**src/rtl/beetle_antenna_gen.sv**
```systemverilog
//==============================================================================
// Module      : beetle_antenna_gen
// Description : Beetle-antenna search position generator. For a request
//               (dir, pos, sense) produces pos_l = pos + off and
//               pos_r = pos - off per lane, where off = (dir*sense) >>> FRAC.
//               Lanes are processed one per cycle through a single shared
//               multiplier, with one register stage between the multiply
//               and the add/subtract.
//               Optional feature: define BAS_ANTENNA_SAT_EN to saturate
//               out-of-range lane results instead of wrapping them.
// Revision    : 1.0 - initial release
//==============================================================================
`default_nettype none

module beetle_antenna_gen #(
    parameter int DIM     = 2,
    parameter int POS_W   = 16,
    parameter int DIR_W   = 9,
    parameter int SENSE_W = 14,
    parameter int FRAC    = 8
) (
    input  logic                   clk,
    input  logic                   rst_n,
    input  logic                   in_valid,
    output logic                   in_ready,
    input  logic [DIM*DIR_W-1:0]   dir,
    input  logic [DIM*POS_W-1:0]   pos,
    input  logic [SENSE_W-1:0]     sense,
    output logic                   out_valid,
    input  logic                   out_ready,
    output logic [DIM*POS_W-1:0]   pos_l,
    output logic [DIM*POS_W-1:0]   pos_r,
    output logic                   ovf
);

    // ------------------------------------------------------------------
    // Constants
    // ------------------------------------------------------------------
    localparam int c_PROD_W = DIR_W + SENSE_W;
    localparam int c_EXT_W  = POS_W + 1;
    localparam int c_IDX_W  = (DIM > 1) ? $clog2(DIM) : 1;
    // Counter runs 0..DIM: value k multiplies lane k and writes back lane k-1.
    localparam int c_CNT_W  = $clog2(DIM + 1);
    localparam logic [c_CNT_W-1:0] c_LAST_CNT = c_CNT_W'(DIM);

    localparam logic signed [POS_W-1:0] c_POS_MAX = {1'b0, {(POS_W-1){1'b1}}};
    localparam logic signed [POS_W-1:0] c_POS_MIN = {1'b1, {(POS_W-1){1'b0}}};

    localparam logic [1:0] S_IDLE = 2'd0;
    localparam logic [1:0] S_CALC = 2'd1;
    localparam logic [1:0] S_DONE = 2'd2;

    // ------------------------------------------------------------------
    // State and datapath registers
    // ------------------------------------------------------------------
    logic [1:0]                r_state;
    logic [1:0]                w_state_nxt;
    logic [c_CNT_W-1:0]        r_cnt;
    logic [DIM*DIR_W-1:0]      r_dir;
    logic [DIM*POS_W-1:0]      r_pos;
    logic [SENSE_W-1:0]        r_sense_eff;
    logic signed [c_EXT_W-1:0] r_off;
    logic [DIM*POS_W-1:0]      r_pos_l;
    logic [DIM*POS_W-1:0]      r_pos_r;
    logic                      r_ovf;

    // ------------------------------------------------------------------
    // Combinational signals
    // ------------------------------------------------------------------
    logic                      w_accept;
    logic                      w_calc;
    logic                      w_in_ready;
    logic                      w_out_valid;
    logic [c_IDX_W-1:0]        w_mul_idx;
    logic [c_CNT_W-1:0]        w_wb_cnt;
    logic [c_IDX_W-1:0]        w_wb_idx;
    logic                      w_wb_en;
    logic [DIR_W-1:0]          w_dir_arr [DIM];
    logic [POS_W-1:0]          w_pos_arr [DIM];
    logic [DIR_W-1:0]          w_dir_lane;
    logic [c_PROD_W-1:0]       w_dir_x;
    logic [c_PROD_W-1:0]       w_sense_x;
    logic signed [c_PROD_W-1:0] w_prod;
    logic signed [c_PROD_W-1:0] w_shr;
    logic signed [c_EXT_W-1:0] w_off;
    logic [POS_W-1:0]          w_pos_wb;
    logic signed [c_EXT_W-1:0] w_pos_x;
    logic signed [c_EXT_W-1:0] w_sum;
    logic signed [c_EXT_W-1:0] w_dif;
    logic                      w_ovf_l;
    logic                      w_ovf_r;
    logic [POS_W-1:0]          w_l_nar;
    logic [POS_W-1:0]          w_r_nar;

    // Lane views of the captured request vectors
    genvar gi;
    generate
        for (gi = 0; gi < DIM; gi++) begin : g_lane
            assign w_dir_arr[gi] = r_dir[gi*DIR_W +: DIR_W];
            assign w_pos_arr[gi] = r_pos[gi*POS_W +: POS_W];
        end
    endgenerate

    assign w_accept = (r_state == S_IDLE) && in_valid;
    assign w_calc   = (r_state == S_CALC);

    // Multiply-stage lane; the final count only drains the write-back stage
    assign w_mul_idx  = (r_cnt < c_LAST_CNT) ? r_cnt[c_IDX_W-1:0] : '0;
    assign w_dir_lane = w_dir_arr[w_mul_idx];

    // Shared signed multiplier; sense_eff is never negative so it zero-extends
    assign w_dir_x   = {{SENSE_W{w_dir_lane[DIR_W-1]}}, w_dir_lane};
    assign w_sense_x = {{DIR_W{1'b0}}, r_sense_eff};
    assign w_prod    = $signed(w_dir_x) * $signed(w_sense_x);
    assign w_shr     = w_prod >>> FRAC;

    // Bring the shifted product to the POS_W+1 evaluation width
    generate
        if (c_PROD_W >= c_EXT_W) begin : g_off_trunc
            assign w_off = w_shr[c_EXT_W-1:0];
        end else begin : g_off_ext
            assign w_off = {{(c_EXT_W-c_PROD_W){w_shr[c_PROD_W-1]}}, w_shr};
        end
    endgenerate

    // Write-back stage works on the lane multiplied in the previous cycle
    assign w_wb_cnt = r_cnt - 1'b1;
    assign w_wb_idx = w_wb_cnt[c_IDX_W-1:0];
    assign w_wb_en  = w_calc && (r_cnt != '0);
    assign w_pos_wb = w_pos_arr[w_wb_idx];
    assign w_pos_x  = {w_pos_wb[POS_W-1], w_pos_wb};
    assign w_sum    = w_pos_x + r_off;
    assign w_dif    = w_pos_x - r_off;
    assign w_ovf_l  = w_sum[POS_W] ^ w_sum[POS_W-1];
    assign w_ovf_r  = w_dif[POS_W] ^ w_dif[POS_W-1];

    // Narrow each POS_W+1 result back to POS_W (saturate or wrap)
    always_comb begin
        w_l_nar = w_sum[POS_W-1:0];
        w_r_nar = w_dif[POS_W-1:0];
`ifdef BAS_ANTENNA_SAT_EN
        if (w_ovf_l) begin
            w_l_nar = w_sum[POS_W] ? c_POS_MIN : c_POS_MAX;
        end
        if (w_ovf_r) begin
            w_r_nar = w_dif[POS_W] ? c_POS_MIN : c_POS_MAX;
        end
`endif
    end

    // FSM state register
    always_ff @(posedge clk or negedge rst_n) begin
        if (!rst_n) begin
            r_state <= S_IDLE;
        end else begin
            r_state <= w_state_nxt;
        end
    end

    // FSM next-state logic
    always_comb begin
        w_state_nxt = r_state;
        case (r_state)
            S_IDLE:  if (in_valid)               w_state_nxt = S_CALC;
            S_CALC:  if (r_cnt == c_LAST_CNT)    w_state_nxt = S_DONE;
            S_DONE:  if (out_ready)              w_state_nxt = S_IDLE;
            default:                             w_state_nxt = S_IDLE;
        endcase
    end

    // FSM output decode
    always_comb begin
        w_in_ready  = 1'b0;
        w_out_valid = 1'b0;
        case (r_state)
            S_IDLE:  w_in_ready  = 1'b1;
            S_DONE:  w_out_valid = 1'b1;
            default: begin
                w_in_ready  = 1'b0;
                w_out_valid = 1'b0;
            end
        endcase
    end

    // Request capture, lane sequencing, result write-back and sticky overflow
    always_ff @(posedge clk or negedge rst_n) begin
        if (!rst_n) begin
            r_cnt       <= '0;
            r_dir       <= '0;
            r_pos       <= '0;
            r_sense_eff <= '0;
            r_off       <= '0;
            r_pos_l     <= '0;
            r_pos_r     <= '0;
            r_ovf       <= 1'b0;
        end else if (w_accept) begin
            r_dir       <= dir;
            r_pos       <= pos;
            r_sense_eff <= sense[SENSE_W-1] ? '0 : sense;
            r_ovf       <= 1'b0;
            r_cnt       <= '0;
        end else if (w_calc) begin
            r_off <= w_off;
            if (w_wb_en) begin
                for (int i = 0; i < DIM; i++) begin
                    if (w_wb_idx == c_IDX_W'(i)) begin
                        r_pos_l[i*POS_W +: POS_W] <= w_l_nar;
                        r_pos_r[i*POS_W +: POS_W] <= w_r_nar;
                    end
                end
                r_ovf <= r_ovf | w_ovf_l | w_ovf_r;
            end
            r_cnt <= (r_cnt == c_LAST_CNT) ? '0 : r_cnt + 1'b1;
        end
    end

    assign in_ready  = w_in_ready;
    assign out_valid = w_out_valid;
    assign pos_l     = r_pos_l;
    assign pos_r     = r_pos_r;
    assign ovf       = r_ovf;

endmodule

`default_nettype wire
```
**config.mk**
```make
export PLATFORM = ihp-sg13g2
export DESIGN_NAME = beetle_antenna_gen
export DESIGN_NICKNAME = d
export VERILOG_FILES = /design/src/rtl/beetle_antenna_gen.sv
export SDC_FILE = /design/constraint.sdc
export NUM_CORES = 1
export LEC_CHECK = 0
export BUFFER_PORTS_ARGS = -buffer_cell sg13g2_buf_2
export CAP_MARGIN = 30
export CORE_MARGIN = 20
export CORE_UTILIZATION = 62
export DETAILED_ROUTE_END_ITERATION = 7
export GPL_ROUTABILITY_DRIVEN = 1
export PLACE_DENSITY = 0.81
export SYNTH_ARGS = -nofsm -noshare
export SYNTH_HDL_FRONTEND = slang
export SYNTH_SLANG_ARGS = --single-unit
```
**constraint.sdc**
```tcl
create_clock -name clk -period 4.95 [get_ports clk]
set_input_delay 0.99 -clock clk [delete_from_list [all_inputs] [get_ports clk]]
set_output_delay 0.99 -clock clk [all_outputs]
set_load 0.1 [all_outputs]
```
-- Yosys cells after proc, flatten, opt, wreduce, memory -nomap -nowiden
Index checks and enable logic that the tools add are counted.
- order comparisons: 3
- reduce and logical (&&, ||, !) cells: 11
- bitwise gates (word level): 8
- eq/ne operators: 6
- multiply operators: 1
- $add $sub $neg: 4
- mux-type cells: 20
- operator list (kind ; count):
    16-bit 2-to-1 mux ; 3
    9-bit 2-to-1 mux ; 3
    9-bit by 15-bit multiplier with 23-bit output ; 1
    16-bit by 15-bit adder with 17-bit output ; 1
    16-bit by 15-bit subtractor with 17-bit output ; 1
    13-bit 2-to-1 mux ; 1
    2-bit 2-to-1 mux ; 6
    4-bit AND reduction ; 2
    1-bit 2-to-1 mux ; 6
    2-bit one-hot mux with 3 select lines ; 1
    2-bit nonzero test ; 3
    2-bit == test (second input constant) ; 2
    2-bit greater-or-equal comparator (second input constant) ; 2
    2-bit inequality test (second input constant) ; 2
    1-bit inverter with 2-bit output ; 2
    2-bit AND reduction ; 2
    3-bit AND reduction ; 1
    2-bit by 1-bit adder with 2-bit output (second input constant) ; 1
    2-bit by 1-bit == test with 1-bit output (second input constant) ; 1
    1-bit logical AND ; 2
    2-bit zero test ; 1
    2-bit less-than comparator (second input constant) ; 1
    2-bit by 1-bit inequality test with 1-bit output (second input constant) ; 1
    1-bit inverter ; 2
    other kinds (3) ; 5
- output and inout port bits: 67
- register bits after elaboration: 148
- input bits: 68
- word-level logic and storage cells: 64

-- Logic depth before layout (Yosys ltp)
Gate-level depths: netlist of run 1.
- depth in word-level cells: 12
- depth in mapped cells: 32
- gate-level depth less buffers: 23

-- Least setup slack after synthesis of run 1
Ideal clock, no wire load.
- path type: register -> register
- start: register r_cnt[0]
- end: register r_off[12]
- path buffers: 8
- library setup time: 126 ps
- data required time: 4824 ps
- arrival time: 3559 ps
- path slack: 1265 ps
- period minus slack after synthesis: 3685 ps
- cell stages (with the launch flop): 32
- path through: dfrbpq_1 -> buf_8 -> nor2b_2 -> buf_8 -> buf_16 -> buf_16 -> mux2_2 -> a221oi_1 -> or2_2 -> xnor2_1 -> xnor2_1 -> nand4_1 -> and2_1 -> buf_1 -> a221oi_1 -> nand4_1 -> xnor2_1 -> buf_2 -> nand2_1 -> nand3_1 -> a21oi_2 -> o21ai_1 -> a21o_1 -> buf_4 -> nand4_1 -> a22oi_1 -> buf_4 -> nor4_2 -> nor4_1 -> a21o_2 -> xor2_1 -> o21ai_1
- longest elaborated chain between the ends: 7
- RTL lines (element ; RTL line ; source):
    start: declaration ; 58 ; logic [c_CNT_W-1:0] r_cnt;
    start signal: assignment ; 213 ; r_cnt <= (r_cnt == c_LAST_CNT) ? '0 : r_cnt + 1'b1;
    2-bit less-than comparator ; 108 ; assign w_mul_idx = (r_cnt < c_LAST_CNT) ? r_cnt[c_IDX_W-1:0] : '0;
    1-bit 2-to-1 mux * ; 108 ;
    1-bit inverter with 2-bit output (not written as such) * ; 109 ; assign w_dir_lane = w_dir_arr[w_mul_idx];
    9-bit 2-to-1 mux (not written as such) * (3 in series) ; 109 ;
    9-bit by 15-bit multiplier with 23-bit output * ; 114 ; assign w_prod = $signed(w_dir_x) * $signed(w_sense_x);
    end signal: assignment ; 203 ; r_off <= w_off;
    end: declaration ; 62 ; logic signed [c_EXT_W-1:0] r_off;
Every way passes the cells marked *; elsewhere a longest branch is shown, timed or not. The select of a mux whose other input is x is not followed.
A chain may end at the register's enable or synchronous reset.

-- Worst setup path after layout of run 1
- start: register r_cnt[0]
- end: register r_off[11]
The elaborated chain is that of the path after synthesis.

==> results of run 1 <==
flip-flops by register name, indices dropped and copies added (netlist names):
| register | cells |
|---|---|
| r_pos | 32 |
| pos_l | 31 |
| pos_r | 31 |
| r_dir | 18 |
| r_off | 14 |
| r_sense_eff | 13 |
| r_cnt | 2 |
| r_state | 2 |
| ovf | 1 |
per-stage QoR:
| step | setup slack (ns) | hold slack (ns) |
|---|---|---|
| floorplan | 1.265 | 0.2817 |
| global placement | 0.5407 | 0.2711 |
| detailed placement | 0.3390 | 0.2741 |
| CTS | 0.3163 | 0.2846 |
| global route | 0.04875 | 0.2952 |
| finish | 0.3148 | 0.2824 |
layout make-up:
type	instances	area, sq um	area share, %
multi-input cells	1384	14560	56.83
repair buffers	266	2192	8.557
clock buffers	49	1504	5.872
flip-flops and latches	144	7054	27.54
clock inverters	16	87.09	0.3400
inverters	40	219.5	0.8571
cell families after synthesis:
family / Yosys count / synth area share (%)
mux: 110 / 8.505
flops: 144 / 30.01
simple gates: 675 / 23.79
xor+xnor: 213 / 13.15
compound gates: 386 / 16.46
buf+inv: 226 / 8.080
worst paths after layout:
| path | to | startpoint | slack [ns] |
|---|---|---|---|
| min | pos_r[28] | pos_r[28] | 0.28 |
| max reg2reg | r_off[11] | r_cnt[0] | 0.31 |
| min in group asynchronous | r_sense_eff[11] | rst_n | 0.83 |
| max in group asynchronous | pos_r[27] | rst_n | 3.07 |
| max | r_off[11] | r_cnt[0] | 0.31 |
| min reg2reg | pos_r[28] | pos_r[28] | 0.28 |
critical path, cell delays in order, from the launching register on:
cell and delay [ns]:
dfrbpq_1 0.26, nor2b_2 0.26, buf_1 0.19, buf_1 0.23, buf_1 0.16, mux2_1 0.22
xnor2_1 0.23, xnor2_1 0.32, xnor2_1 0.16, xnor2_1 0.21, xnor2_1 0.22, a221oi_1 0.10
nor4_2 0.29, a21oi_1 0.15, o21ai_1 0.13, nand3_1 0.17, a21oi_2 0.10, o21ai_1 0.09
a21o_1 0.19, nand3_1 0.07, a22oi_1 0.11, buf_8 0.11, nor4_2 0.08, nor4_1 0.08
a21o_2 0.16, nor4_2 0.13, a21o_1 0.09
cell usage after synthesis (27+ instances only):
master	number	share of area [%]
dfrbpq_1	144	30
xnor2_1	158	9.8
nor2_1	107	3.3
buf_1	147	4.5
a21o_1	32	1.7
nand2_1	305	9.4
o21ai_1	209	8.1
a22oi_1	32	1.5
or2_1	27	1.0
nand2b_1	48	1.9
a21oi_1	77	3.0
a221oi_1	33	2.0
inv_1	39	0.90
and2_1	62	2.4
mux2_1	108	8.3
xor2_1	55	3.4
routing by layer:
metal | share of wire, % | vias up | global-route usage (%)
Metal1 | - | 6231 | -
Metal2 | 50 | 5653 | 29.71
Metal3 | 45 | 465 | 18.81
Metal4 | 5.7 | 2 | 0.4224
Metal5 | 0.042 | - | 0
==> impl_metrics.ini, run 1 <==
[outcome]
status = finished with violations
violations = fanout limit

[synthesis]
synth.net_count = 1822
syn_area_sq_um = 23510
ys_seq_area_share_pct = 30.01
synth_area_per_cell_sq_um = 13.40
ys_ff_latch = 144
syn_inst = 1754
synth_ff_type = dfrbpq_1
synth_warnings = 1
yosysUniqueCellTypes = 38

[timing]
slew_headroom_pct = 81.21
fin_worst_skew_ns = 0.01722
max_freq_mhz = 215.7
setup_tns_ns = 0
final-setup-viol-count = 0
min_period_over_period_pct = 93.64
hold_viol_final = 0
rsz0062_at_grt = false
worst_pin_slew_ns = 0.4711
slew_viol_final = 0
drv_fanout = 1
post-route-min-period_ns = 4.635

[grt]
grt_pass1_wl_mm = 78.21
overflow = 0
grt.total_usage_pct = 11.93
grt_pass1_vias = 11910
grt_start_max_net_pins = 17
antenna_found_initial = 0

[route]
ant_nets = 0
routedLengthmetal2_mm = 24.86
vias = 12350
wl_metal4_mm = 2.851
firstDrtPassIters = 4
drcViolationCount = 0
viasPerCell = 6.504
drtIter0Drc = 760
wirelength_mm = 50.06
metal3WireLength_mm = 22.33
detail_route.wl_per_cell_um = 26.36

[cells_and_area]
diodes = 0
utilization_pct = 69.71
syn2layout_area_growth_pct = 8.944
mostFrequentLayoutCells = 305 x nand2_1, 209 x o21ai_1, 158 x xnor2_1
postLayoutCellArea_sq_um = 25610
layout_commonest_cell = nand2_1
nNetsFinal = 1953
drive_gt1_share_pct = 10.48
nFillCells = 1750
fin_cells = 1899

[critical_path]
worstPathArrival_ns = 4.90
required_ns = 5.21
worstSetupPathType = flip-flop to flip-flop
worst-r2r-cell-count = 26
cp_max_fo = 8
end_kind = flip-flop
start_kind = flip-flop

[cts]
root_buffer = buf_8
tritoncts = built
cts_resized = 0
cts-buffers-inserted = 49
cts_setup_buffers = 0
htree_levels = 5
clock_sinks = 144
clock_path_buffers = 3
clk_latency_ns = 0.38
clk_pin_slew_ns = 0.04
hold_buffers = 0

[place]
hpwl_mm = 38.84
gp_congestion = 0.5388
io_buffers = 134
dp.cells = 1831
place_area_sq_um = 23980

[floorplanning]
pin_count = 135
design.die.area_sq_um = 55100
fp.dieH_um = 234.7
start_util_pct = 63.99
coreArea_sq_um = 36740
die_w_um = 234.7
rows = 50
tap-cell-count = 0

[hold_path]
min_path_cells = 2
hp-class = flip-flop to flip-flop

[job]
drv_cap = 0
Power of run 1 is not shown: default switching activity piles up to over one toggle a cycle in this logic, so the estimate is an artifact.
==> run 2, diff against run 1 <==
--- a/config.mk
+++ b/config.mk
@@ -11,7 +11,7 @@
 export CORE_UTILIZATION = 62
 export DETAILED_ROUTE_END_ITERATION = 7
 export GPL_ROUTABILITY_DRIVEN = 1
-export PLACE_DENSITY = 0.81
+export PLACE_DENSITY = 0.84
 export SYNTH_ARGS = -nofsm -noshare
 export SYNTH_HDL_FRONTEND = slang
 export SYNTH_SLANG_ARGS = --single-unit
==> run 2 against run 1 <==
Net effect: clock-buffer cell count did not move; first-iteration DRC count is 3.8% higher; hold slack about the same; non-clock buffer count is 1 higher; final cell count hardly changed; cell area about the same; the flow still finishes with violations (fanout limit); clock skew decreased by 0.0094 ns.
==> impl_metrics.ini, run 2 (same netlist as run 1, synthesis figures left out) <==
[route]
routedLengthmetal2_mm = 24.84
metal3WireLength_mm = 22.36
wl_metal4_mm = 3.176
firstDrtPassIters = 5
wirelength_mm = 50.60
drcViolationCount = 0
drtIter0Drc = 789
ant_nets = 0
vias = 12450
viasPerCell = 6.555
detail_route.wl_per_cell_um = 26.63

[grt]
grt_start_max_net_pins = 17
grt_pass1_vias = 12060
grt_pass1_wl_mm = 78.93
grt.total_usage_pct = 12.02
antenna_found_initial = 0
overflow = 0

[cts]
tritoncts = built
htree_levels = 5
clock_path_buffers = 3
hold_buffers = 0
clock_sinks = 144
cts-buffers-inserted = 49
clk_latency_ns = 0.37
clk_pin_slew_ns = 0.03
root_buffer = buf_8

[cells_and_area]
layout_commonest_cell = nand2_1
diodes = 0
regMostFlops = r_pos
largest_reg_flops = 32
mostFrequentLayoutCells = 305 x nand2_1, 209 x o21ai_1, 158 x xnor2_1
syn2layout_area_growth_pct = 8.952
nNetsFinal = 1954
fin_cells = 1900
drive_gt1_share_pct = 10.47
postLayoutCellArea_sq_um = 25620

[timing]
setup_tns_ns = 0
slew_headroom_pct = 82.69
worst_pin_slew_ns = 0.4340
post-route-min-period_ns = 4.651
slew_viol_final = 0
final-setup-viol-count = 0
fin_worst_skew_ns = 0.007813
max_freq_mhz = 215.0
hold_viol_final = 0
min_period_over_period_pct = 93.96
drv_fanout = 1

[floorplanning]
start_util_pct = 63.99
fp.dieH_um = 234.7
rows = 50
tap-cell-count = 0
pin_count = 135
coreArea_sq_um = 36740
die_w_um = 234.7
design.die.area_sq_um = 55100

[place]
hpwl_mm = 39.20
io_buffers = 134
dp.cells = 1832
place_area_sq_um = 23990
gp_congestion = 0.5494

[critical_path]
ff2ff_setup_slack_ns = 0.30
cp-startpoint = r_cnt[0]
cp_max_fo = 8
cpMaxStageDelayCell = xnor2_1
end_kind = flip-flop
critPathMostFrequentCell = xnor2_1
worstSetupPathType = flip-flop to flip-flop
worstPathArrival_ns = 4.90
crit_buf_inv = 2
r2r_start = r_cnt[0]
start_kind = flip-flop
required_ns = 5.20
cpLargestDelayFamily = XOR/XNOR gates
critical_path.max_stage_delay_ns = 0.35

[job]
drv_cap = 0

[outcome]
violations = fanout limit
status = finished with violations

[hold_path]
hold_start = pos_r[11]
hp-class = flip-flop to flip-flop
[run 2: cell type report]
cell class                      count  area (sq um)
Clock buffer                       49          1504
Clock inverter                     16         87.09
Fill cell                        1718         11130
Inverter                           40         219.5
Multi-Input combinational cell   1384         14570
Sequential cell                   144          7054
Timing Repair Buffer              267          2183
[run 2: path summary, 6_finish.rpt]
| kind | to | cells past startpoint |
|---|---|---|
| setup / recovery | r_off[11] | 25 |
| hold / removal | pos_r[11] | 2 |
| setup reg to reg | r_off[11] | 25 |
| hold reg to reg | pos_r[11] | 2 |
| max in group asynchronous | r_dir[15] | 5 |
| min in group asynchronous | r_sense_eff[11] | 1 |
[run 2: through the flow]
step | hold WS, ns | worst slack (ns) | util [%]
after global placement | 0.2709 | 0.5779 | 65.30
after CTS | 0.2844 | 0.3834 | 69.63
after detailed placement | 0.2756 | 0.4304 | 65.30
after global routing | 0.2957 | -0.04625 | 69.72
final | 0.2819 | 0.2990 | 69.72
after floorplan | 0.2817 | 1.265 | -
[run 2: timing repair]
item                                    CTS  global route
endpoints found under the hold margin     0             0
setup buffers                             0             3
gates resized for setup                   0             1
endpoints found under the setup margin    0             2
[run 2: worst reg2reg max path, delay by kind of cell, from the launching register on]
| kind | cells | stage delay [ns] |
|---|---|---|
| flops | 1 | 0.28 |
| mux | 1 | 0.26 |
| simple gates | 8 | 1.20 |
| compound gates | 8 | 1.07 |
| buf+inv | 2 | 0.47 |
| xor+xnor | 6 | 1.27 |
[run 2: per-layer routing]
metal   up-vias  global-route usage, %  part of all wire (%)
Metal5        -                 0.1450                  0.43
Metal4       15                 0.4703                   6.3
Metal3      512                  18.79                    44
Metal2     5701                  29.89                    49
Metal1     6226                      -                     -
Power of run 2 is left out for the same reason.
==> run 3, diff against run 2 <==
--- a/config.mk
+++ b/config.mk
@@ -11,7 +11,8 @@
 export CORE_UTILIZATION = 62
 export DETAILED_ROUTE_END_ITERATION = 7
 export GPL_ROUTABILITY_DRIVEN = 1
-export PLACE_DENSITY = 0.84
+export PLACE_DENSITY_LB_ADDON = 0.2
+export SLEW_MARGIN = 40
 export SYNTH_ARGS = -nofsm -noshare
 export SYNTH_HDL_FRONTEND = slang
 export SYNTH_SLANG_ARGS = --single-unit
==> run 3 against run 2 <==
Net effect: the flow still finishes with violations (fanout limit); sequential share of layout area about the same; register-to-register slack better by 0.08 ns; critical path depth up 1; critical path type unchanged; largest cell class unchanged.
==> impl_metrics.ini, run 3 (same netlist as run 1, synthesis figures left out) <==
[critical_path]
ff2ff_setup_slack_ns = 0.38
cpLargestDelayFamily = compound AO/OA/AOI/OAI gates
start_kind = flip-flop
end_kind = flip-flop
cp-endpoint = r_off[12]
worstSetupPathType = flip-flop to flip-flop
cp_max_fo = 8
worst-r2r-cell-count = 26
cpMaxStageDelayCell = o21ai_1
cp-startpoint = r_cnt[1]
crit_cells = 26
required_ns = 5.19
worstPathArrival_ns = 4.81
crit_buf_inv = 3
r2r-end = r_off[12]
critical_path.max_stage_delay_ns = 0.41
r2r_start = r_cnt[1]

[timing]
slew_viol_final = 0
final-setup-viol-count = 0
setup_tns_ns = 0
drv_fanout = 1
hold_viol_final = 0
max_freq_mhz = 218.8
worst_pin_slew_ns = 0.5105
slew_headroom_pct = 79.64
post-route-min-period_ns = 4.570
fin_worst_skew_ns = 0.01718
min_period_over_period_pct = 92.33

[route]
ant_nets = 0
viasPerCell = 6.467
metal3WireLength_mm = 22.30
routedLengthmetal2_mm = 24.08
wl_metal4_mm = 3.080
wirelength_mm = 49.50
top_layer_used = Metal5
vias = 12330
detail_route.wl_per_cell_um = 25.97
drcViolationCount = 0
drtIter0Drc = 805
firstDrtPassIters = 5

[cells_and_area]
largest_reg_flops = 32
mostFrequentLayoutCells = 305 x nand2_1, 209 x o21ai_1, 158 x xnor2_1
syn2layout_area_growth_pct = 9.091
nFillCells = 1758
drive_gt1_share_pct = 10.39
fin_cells = 1906
layout_commonest_cell = nand2_1
postLayoutCellArea_sq_um = 25650
nNetsFinal = 1960
regMostFlops = r_pos
diodes = 0

[hold_path]
hp-class = flip-flop to flip-flop
min_path_cells = 2
hold_start = pos_l[25]

[place]
io_buffers = 134
hpwl_mm = 39.21
place_area_sq_um = 24000
dp.cells = 1834
gp_congestion = 0.5295

[cts]
root_buffer = buf_8
clock_path_buffers = 3
hold_buffers = 0
clock_sinks = 144
htree_levels = 5
cts_resized = 0
clk_pin_slew_ns = 0.02
cts-buffers-inserted = 49
tritoncts = built
clk_latency_ns = 0.38

[outcome]
status = finished with violations
violations = fanout limit

[floorplanning]
coreArea_sq_um = 36740
pin_count = 135
rows = 50
design.die.area_sq_um = 55100
fp.dieH_um = 234.7
tap-cell-count = 0
start_util_pct = 63.99
die_w_um = 234.7

[grt]
grt_pass1_vias = 11950
grt.total_usage_pct = 11.80
antenna_found_initial = 0
grt_start_max_net_pins = 17
grt_pass1_wl_mm = 77.75
overflow = 0

[job]
drv_cap = 0
## run 3: how the worst min path moves through the flow
stage | endpoint
floorplan | r_off[4]
global placement | pos_r[21]
detailed placement | pos_l[3]
CTS | pos_l[13]
global route | pos_r[25]
finish | pos_l[25]
## run 3: worst reg2reg max path, stage delays in order (launching register included)
cell and delay, ns:
dfrbpq_1 0.27, nor2b_2 0.13, buf_1 0.12, buf_1 0.09, o21ai_1 0.41, buf_1 0.27, a22oi_1 0.09, o21ai_1 0.19
xor2_1 0.18, xnor2_1 0.13, nor2_1 0.06, nand2b_1 0.10, xnor2_1 0.19, xnor2_1 0.25, xnor2_1 0.31, nand2_1 0.16
nand3_1 0.11, a21oi_2 0.08, o21ai_1 0.13, a21o_1 0.20, nand4_1 0.14, a22oi_1 0.24, a21oi_1 0.13, nor4_1 0.15
a21o_2 0.17, xor2_1 0.11, o21ai_1 0.07
## run 3: per-stage QoR
step	setup slack (ns)	util, %	hold slack (ns)
2_1_floorplan	1.265	-	0.2817
3_3_place_gp	0.5835	65.33	0.2721
3_5_place_dp	0.3938	65.33	0.2763
4_1_cts	0.3914	69.66	0.2822
5_1_grt	-0.04190	69.81	0.2988
6_report	0.3796	69.81	0.2798
## run 3: timing repair
item | in CTS | in global routing
endpoints found under the setup margin | 0 | 2
setup buffers | 0 | 7
endpoints found under the hold margin | 0 | 0
## run 3: final cells by class
type	count	area [sq um]	area share, %
Multi-Input combinational cell	1384	14560	56.76
Sequential cell	144	7054	27.50
Timing Repair Buffer	273	2226	8.680
Clock buffer	49	1504	5.864
Inverter	40	219.5	0.8560
Clock inverter	16	87.09	0.3396
## run 3: metal layers
metal / up-vias / global-route usage (%)
Metal3: 458 / 18.89
Metal5: - / 0
Metal2: 5607 / 29.12
Metal1: 6253 / -
Metal4: 8 / 0.3188
Power of run 3 is left out for the same reason.
